## src/rtl/hex_scan_ctrl_pkg.sv

```systemverilog
// Shared definitions for the hex scan display controller.
// Holds the active-low segment patterns, the scan state encoding and a
// width helper used to size index and counter registers.
package hex_disp_pkg;

  typedef enum logic [1:0] {
    OFF   = 2'd0,
    BLANK = 2'd1,
    SHOW  = 2'd2
  } disp_state_e;

  // All segments off (active-low).
  localparam logic [6:0] SEG_BLANK = 7'h7F;

  // Active-low patterns, bit0=a .. bit6=g; entry 0 is the rightmost element.
  localparam logic [15:0][6:0] SEG_MAP = {
    7'h0E, 7'h06, 7'h21, 7'h46, 7'h03, 7'h08, 7'h18, 7'h00,
    7'h78, 7'h02, 7'h12, 7'h19, 7'h30, 7'h24, 7'h79, 7'h40
  };

  // Bits needed to hold values 0..n-1, never less than one.
  function automatic int unsigned idx_w(input int unsigned n);
    return (n > 1) ? $clog2(n) : 1;
  endfunction

endpackage

```

## src/rtl/hex_scan_ctrl_if.sv

```systemverilog
// Host/display bundle for hex_scan_ctrl.
//   master: host side, drives enable, shadow writes, blank mask and update;
//           observes update_pending, frame_start and the display pins.
//   slave : controller side, the reverse directions.
interface hex_scan_ctrl_if #(
  parameter int N_DIGITS = 4
);
  import hex_disp_pkg::*;

  localparam int AW = idx_w(N_DIGITS);

  logic                en;
  logic                wr_en;
  logic [AW-1:0]       wr_addr;
  logic [3:0]          wr_data;
  logic [N_DIGITS-1:0] blank_mask;
  logic                update;
  logic                update_pending;
  logic                frame_start;
  logic [N_DIGITS-1:0] an;
  logic [6:0]          seg;

  modport master (
    output en, wr_en, wr_addr, wr_data, blank_mask, update,
    input  update_pending, frame_start, an, seg
  );

  modport slave (
    input  en, wr_en, wr_addr, wr_data, blank_mask, update,
    output update_pending, frame_start, an, seg
  );

endinterface

```

## src/rtl/hex_scan_ctrl_seg_lut.sv

```systemverilog
// Hex nibble to active-low seven-segment pattern (purely combinational).
//   i_nibble : 4-bit hex value
//   o_seg    : 7-bit pattern, bit0=a .. bit6=g, 0 = segment lit
module hex_seg_lut
  import hex_disp_pkg::*;
(
  input  logic [3:0] i_nibble,
  output logic [6:0] o_seg
);

  assign o_seg = SEG_MAP[i_nibble];

endmodule

```

## src/rtl/hex_scan_ctrl.sv

```systemverilog
// Time-multiplexed scan controller for common-anode seven-segment digits.
//   clk    : system clock
//   rst_n  : asynchronous active-low reset
//   bus_if : slave side of hex_scan_ctrl_if (enable, shadow writes, blank
//            mask, commit request, update_pending, frame_start, an, seg)
// Each digit slot is BLANK_CYCLES dark clocks followed by DWELL_CYCLES lit
// clocks. Shadow nibbles are copied to the active set at a frame boundary
// once a commit has been requested.
module hex_scan_ctrl
  import hex_disp_pkg::*;
#(
  parameter int N_DIGITS     = 4,
  parameter int DWELL_CYCLES = 50000,
  parameter int BLANK_CYCLES = 500
) (
  input  logic             clk,
  input  logic             rst_n,
  hex_scan_ctrl_if.slave   bus_if
);

  localparam int AW   = idx_w(N_DIGITS);
  localparam int CMAX = (DWELL_CYCLES > BLANK_CYCLES) ? DWELL_CYCLES : BLANK_CYCLES;
  localparam int CW   = idx_w(CMAX);

  localparam logic [CW-1:0] DWELL_LAST = CW'(DWELL_CYCLES - 1);
  localparam logic [CW-1:0] BLANK_LAST = CW'((BLANK_CYCLES > 0) ? BLANK_CYCLES - 1 : 0);
  localparam logic [AW-1:0] IDX_LAST   = AW'(N_DIGITS - 1);

  disp_state_e                r_state, w_state_d;
  disp_state_e                w_slot_first_state;
  logic [AW-1:0]              r_idx, w_idx_d;
  logic [CW-1:0]              r_cnt, w_cnt_d;
  logic [N_DIGITS-1:0][3:0]   r_shadow, r_active;
  logic                       r_pending;
  logic                       r_frame_start;
  logic [N_DIGITS-1:0]        r_an;
  logic [6:0]                 r_seg;
  logic                       w_boundary;
  logic                       w_lit;
  logic [6:0]                 w_lut_seg;

  // First phase of every slot: BLANK, or SHOW when there is no gap.
  assign w_slot_first_state = (BLANK_CYCLES > 0) ? BLANK : SHOW;

  always_comb begin
    w_state_d  = r_state;
    w_idx_d    = r_idx;
    w_cnt_d    = r_cnt;
    w_boundary = 1'b0;
    if (!bus_if.en) begin
      w_state_d = OFF;
      w_idx_d   = '0;
      w_cnt_d   = '0;
    end else begin
      unique case (r_state)
        OFF: begin
          w_boundary = 1'b1;
          w_state_d  = w_slot_first_state;
          w_idx_d    = '0;
          w_cnt_d    = '0;
        end
        BLANK: begin
          if (r_cnt == BLANK_LAST) begin
            w_state_d = SHOW;
            w_cnt_d   = '0;
          end else begin
            w_cnt_d = r_cnt + 1'b1;
          end
        end
        SHOW: begin
          if (r_cnt == DWELL_LAST) begin
            w_state_d = w_slot_first_state;
            w_cnt_d   = '0;
            if (r_idx == IDX_LAST) begin
              w_idx_d    = '0;
              w_boundary = 1'b1;
            end else begin
              w_idx_d = r_idx + 1'b1;
            end
          end else begin
            w_cnt_d = r_cnt + 1'b1;
          end
        end
        default: w_state_d = OFF;
      endcase
    end
  end

  always_ff @(posedge clk or negedge rst_n) begin
    if (!rst_n) begin
      r_state <= OFF;
      r_idx   <= '0;
      r_cnt   <= '0;
    end else begin
      r_state <= w_state_d;
      r_idx   <= w_idx_d;
      r_cnt   <= w_cnt_d;
    end
  end

  // Commit copies the shadow as it was before any write on the same edge.
  always_ff @(posedge clk or negedge rst_n) begin
    if (!rst_n) begin
      r_shadow  <= '0;
      r_active  <= '0;
      r_pending <= 1'b0;
    end else begin
      if (bus_if.wr_en && (int'(bus_if.wr_addr) < N_DIGITS)) begin
        r_shadow[bus_if.wr_addr] <= bus_if.wr_data;
      end
      if (w_boundary) begin
        if (r_pending || bus_if.update) begin
          r_active <= r_shadow;
        end
        r_pending <= 1'b0;
      end else if (bus_if.update) begin
        r_pending <= 1'b1;
      end
    end
  end

  hex_seg_lut u_seg_lut (
    .i_nibble (r_active[r_idx]),
    .o_seg    (w_lut_seg)
  );

  // Gating with en makes the pins go dark on the edge that leaves the scan.
  assign w_lit = bus_if.en && (r_state == SHOW) && !bus_if.blank_mask[r_idx];

  always_ff @(posedge clk or negedge rst_n) begin
    if (!rst_n) begin
      r_an          <= '1;
      r_seg         <= SEG_BLANK;
      r_frame_start <= 1'b0;
    end else begin
      r_an          <= w_lit ? ~(N_DIGITS'(1) << r_idx) : '1;
      r_seg         <= w_lit ? w_lut_seg : SEG_BLANK;
      r_frame_start <= bus_if.en && (r_state == w_slot_first_state) &&
                       (r_idx == '0) && (r_cnt == '0);
    end
  end

  assign bus_if.an             = r_an;
  assign bus_if.seg            = r_seg;
  assign bus_if.frame_start    = r_frame_start;
  assign bus_if.update_pending = r_pending;

endmodule

```

## src/flat_wrapper.sv

```systemverilog
// flat-port wrapper written by rule: the top's interface ports become plain ports
module hex_scan_ctrl_flat import hex_disp_pkg::*;
#(
  parameter int N_DIGITS     = 4,
  parameter int DWELL_CYCLES = 50000,
  parameter int BLANK_CYCLES = 500
)
  (clk, rst_n, bus_if_en, bus_if_wr_en, bus_if_wr_addr, bus_if_wr_data, bus_if_blank_mask, bus_if_update, bus_if_update_pending, bus_if_frame_start, bus_if_an, bus_if_seg);
  hex_scan_ctrl_if #(.N_DIGITS(N_DIGITS)) bus_if_i ();
  input  logic clk;
  input  logic rst_n;
  input wire logic [$bits(bus_if_i.en)-1:0] bus_if_en;
  input wire logic [$bits(bus_if_i.wr_en)-1:0] bus_if_wr_en;
  input wire logic [$bits(bus_if_i.wr_addr)-1:0] bus_if_wr_addr;
  input wire logic [$bits(bus_if_i.wr_data)-1:0] bus_if_wr_data;
  input wire logic [$bits(bus_if_i.blank_mask)-1:0] bus_if_blank_mask;
  input wire logic [$bits(bus_if_i.update)-1:0] bus_if_update;
  output wire logic [$bits(bus_if_i.update_pending)-1:0] bus_if_update_pending;
  output wire logic [$bits(bus_if_i.frame_start)-1:0] bus_if_frame_start;
  output wire logic [$bits(bus_if_i.an)-1:0] bus_if_an;
  output wire logic [$bits(bus_if_i.seg)-1:0] bus_if_seg;
  assign bus_if_i.en = bus_if_en;
  assign bus_if_i.wr_en = bus_if_wr_en;
  assign bus_if_i.wr_addr = bus_if_wr_addr;
  assign bus_if_i.wr_data = bus_if_wr_data;
  assign bus_if_i.blank_mask = bus_if_blank_mask;
  assign bus_if_i.update = bus_if_update;
  assign bus_if_update_pending = bus_if_i.update_pending;
  assign bus_if_frame_start = bus_if_i.frame_start;
  assign bus_if_an = bus_if_i.an;
  assign bus_if_seg = bus_if_i.seg;
  hex_scan_ctrl #(.N_DIGITS(N_DIGITS), .DWELL_CYCLES(DWELL_CYCLES), .BLANK_CYCLES(BLANK_CYCLES)) u_core (.clk(clk), .rst_n(rst_n), .bus_if(bus_if_i));
endmodule
```

## config.mk

```make
export PLATFORM = asap7
export DESIGN_NAME = hex_scan_ctrl_flat
export DESIGN_NICKNAME = d
export VERILOG_FILES = /design/src/rtl/hex_scan_ctrl_pkg.sv /design/src/rtl/hex_scan_ctrl_if.sv /design/src/rtl/hex_scan_ctrl_seg_lut.sv /design/src/rtl/hex_scan_ctrl.sv /design/src/flat_wrapper.sv
export SDC_FILE = /design/constraint.sdc
export NUM_CORES = 1
export LEC_CHECK = 0
export ABC_AREA = 1
export BUFFER_PORTS_ARGS = -buffer_cell BUFx3_ASAP7_75t_R
export CORE_UTILIZATION = 50
export CORNER = BC
export CTS_CLUSTER_SIZE = 24
export DETAILED_ROUTE_END_ITERATION = 10
export PLACE_DENSITY = 0.7
export SYNTH_ARGS = -nofsm -noshare
export SYNTH_HDL_FRONTEND = slang
export SYNTH_SLANG_ARGS = --single-unit
```

## constraint.sdc

```tcl
# times in ps, capacitances in fF
create_clock -name clk -period 270 [get_ports clk]
set_clock_uncertainty 20 [all_clocks]
set_input_delay 13.5 -clock clk [delete_from_list [all_inputs] [get_ports clk]]
set_output_delay 13.5 -clock clk [all_outputs]
set_load 0.5 [all_outputs]
```

==> impl_metrics.py <==
metrics = {
    "cts": {
        "cts_tree": "done",
        "postCtsResizedCells": 0,
        "cts_htree_levels": 3,
        "cts_sinks": 65,
        "clk_pin_slew_ps": 17,
        "cts_root_buffer": "BUFx4",
        "cts_buffers": 9,
        "insertion_delay_ps": 46,
        "cts_buffer_depth": 2,
    },
    "floorplanning": {
        "die_h_um": 12.9,
        "ioPinCount": 28,
        "die_area_um2": 167,
        "chipWidth_um": 12.9,
        "core_area_um2": 117,
        "start_util": 0.508,
        "std_cell_rows": 40,
    },
    "sta": {
        "slew_viol_final": 0,
        "finalSetupViolCount": 0,
        "max_freq_mhz": 4060,
        "hold_slack_ps": 3.33,
        "final.min_clock_period_ps": 246,
        "final_hold_viol_count": 0,
        "max-slew-margin-rel": 0.409,
        "fin_crit_sh": 0.913,
        "rsz0062_at_grt": "false",
        "setup_tns_ps": 0,
        "worst-slew-pin-transition_ps": 189,
    },
    "power": {
        "power.leakage_nw": 36.6,
        "p_int_uw": 788,
        "p_sw_frac": 0.436,
        "switchingPower_uw": 609,
        "clock_power_share": 0.193,
        "peakVddDrop_uv": 9710,
        "power_frac_comb": 0.476,
        "p_seq_frac": 0.331,
        "p_per_area_nw_per_um2": 19400,
    },
    "global_route": {
        "grt_pass1_wl_um": 1680,
        "grt_start_max_net_pins": 55,
        "grt_pass1_vias": 3763,
        "overflow": 0,
        "track_usage": 0.0768,
    },
    "yosys": {
        "synth.distinct_cells": 30,
        "syn_area_um2": 59.5,
        "yosysWarningCount": 1,
        "ys_ff_latch": 65,
        "synthFlopType": "DFFASRHQNx1",
        "synth_cells": 433,
        "synth.avg_cell_area_um2": 0.137,
        "synth-async-reset-ratio": 1.00,
        "ys_seq_area_frac": 0.414,
    },
    "layout": {
        "syn_to_final_growth_pct": 21.0,
        "multi_input_area_um2": 29.8,
        "layout.nets": 600,
        "fillers": 651,
        "drive_above_1_share": 0.280,
        "seq_area_um2": 24.6,
        "fin_util": 0.615,
        "fin_area_um2": 72.0,
        "diodes": 0,
        "fin_cells": 670,
    },
    "setup_path": {
        "cp_max_fo": 33,
        "ff2ff_path_depth": 8,
        "r2r-start": "u_core.r_idx[0]",
        "crit_buf_inv": 3,
        "r2r-end": "u_core.r_active[1]",
        "path_delay_family": "flip-flops",
        "crit_arrival_ps": 258,
        "crit_path_end_kind": "flop",
        "slowest_stage": "DFFASRHQNx1",
        "required_ps": 282,
        "crit_chain": "BUFx3 -> NOR2x2 -> INVx2 -> AO21x1 -> AOI21x1 -> BUFx6f -> AO21x1 -> NAND2x1",
        "worst_setup_path_start_kind": "flop",
        "crit_top_cell": "AO21x1",
        "crit_type": "reg -> reg",
        "rrSetupSlack_ps": 24,
        "slowest_delay_ps": 66,
    },
    "place": {
        "portBuffers": 27,
        "placed_area_um2": 66.0,
        "dp_hpwl_um": 681,
        "place_congestion": 0.519,
        "dp_cells": 594,
    },
    "hold_path": {
        "holdPathStages": 5,
        "hold_start": "bus_if_wr_addr[1]",
        "holdPathEnd": "u_core.r_shadow[3]",
        "min_path_type": "in -> reg",
    },
    "route": {
        "dr_wl_m3_um": 482,
        "drt_iter0_drc": 99,
        "vias_per_cell": 5.80,
        "wl_m4_um": 59,
        "drt-m2-wl_um": 388,
        "routed_wl_um": 952,
        "dr.pass1.iters": 3,
        "ant_nets": 0,
        "vias": 3886,
        "drcViolationCount": 0,
        "wire_per_inst_um": 1.42,
    },
    "run_status": {
        "status": "completed",
    },
    "run": {
        "drv_cap": 0,
    },
}
## worst max path at each step
stage	start	cells after the start	slack, ps	to
2_1_floorplan	u_core.r_cnt[4]	9	59	u_core.r_active[3]
3_3_place_gp	u_core.r_idx[0]	8	38	u_core.bus_if.seg[1]
3_5_place_dp	u_core.r_idx[0]	8	36	u_core.bus_if.seg[1]
4_1_cts	u_core.r_idx[0]	8	32	u_core.r_active[1]
5_1_grt	u_core.r_idx[0]	8	19	u_core.r_active[5]
6_report	u_core.r_idx[0]	8	24	u_core.r_active[1]
## cells in the final DEF, fill, tap and decap left out, drive strengths merged, types with 12 or more instances in the layout
cell type and count:
NAND3 22, XOR2 12, NAND2 63, OAI21 20, NOR2 69, AOI21 14
BUF 104, AND3 12, TIEHI 65, DFFASRHQN 65, AO21 39, INV 80
## power by group through the flow
stage               clock network, mW  logic (mW)  registers [mW]
CTS                             0.271       0.667           0.464
global placement                    0       0.625           0.471
finish                          0.269       0.665           0.462
global route                    0.283       0.700           0.468
floorplan                           0       0.586           0.459
detailed placement                  0       0.632           0.472
## per-layer routing
| metal | part of all wire | up-vias | track usage |
|---|---|---|---|
| M2 | 0.41 | 2160 | 0.174 |
| M5 | 0.022 | 0 | 0.0231 |
| M6 | 0 | 0 | 0 |
| M4 | 0.062 | 21 | 0.0221 |
| M3 | 0.51 | 120 | 0.158 |
| M1 | - | 1585 | - |
| M7 | 0 | - | 0 |
## area by class of cell
class,instances,area share
well taps,80,0.0324
inverters,76,0.0486
repair buffers,92,0.100
flip-flops and latches,65,0.342
clock inverters,4,0.00425
multi-input cells,276,0.413
clock buffers,12,0.0194
tie cells,65,0.0395
## synthesized netlist by cell type (6+ instances only)
cell | count | share of area
DFFASRHQNx1 | 65 | 0.41
NOR2x2 | 19 | 0.047
NAND2x2 | 8 | 0.020
INVx2 | 6 | 0.0059
AO21x1 | 39 | 0.057
NOR2x1 | 50 | 0.073
BUFx2 | 7 | 0.0086
XOR2x2 | 12 | 0.032
NAND2x1 | 55 | 0.081
OAI21x1 | 20 | 0.039
AOI21x1 | 14 | 0.027
NAND3x1 | 22 | 0.059
INVx1 | 68 | 0.050
AND3x1 | 12 | 0.018
## what timing repair did
action,in CTS,in global routing
hold buffers,60,0
hold endpoints to repair,99,0
setup buffers,0,0
setup endpoints to repair,0,0
## stage by stage
| stage | worst slack, ps | power, mW |
|---|---|---|
| after global routing | 19.0 | 1.45 |
| after floorplan | 58.7 | 1.05 |
| after detailed placement | 35.5 | 1.10 |
| after global placement | 38.2 | 1.10 |
| after CTS | 31.6 | 1.40 |
| final | 23.5 | 1.40 |
## worst min-delay path, cell delays in order
cell	delay, ps
BUFx2	10
BUFx3	11
INVx1	6
AND3x1	22
AO21x1	19
## cells by family (layout without fill, tap and decap cells)
group                  after synthesis  count (layout)  synth area share
AO/OA/AOI/OAI                       75              75             0.128
XOR/XNOR                            14              14            0.0377
buffers and inverters               91             184            0.0850
flip-flops                          65              65             0.414
other                                1              65          0.000735
AND/OR/NAND/NOR                    187             187             0.335
## registers in the layout, summed over array words and instances (netlist names)
signal / count
u_core.bus_if.frame_start: 1
u_core.bus_if.update_pending: 1
u_core.r_cnt: 16
u_core.bus_if.seg: 7
u_core.r_idx: 2
u_core.r_shadow: 16
u_core.bus_if.an: 4
u_core.r_active: 16
u_core.r_state: 2
(Power assumes the default switching activity.)
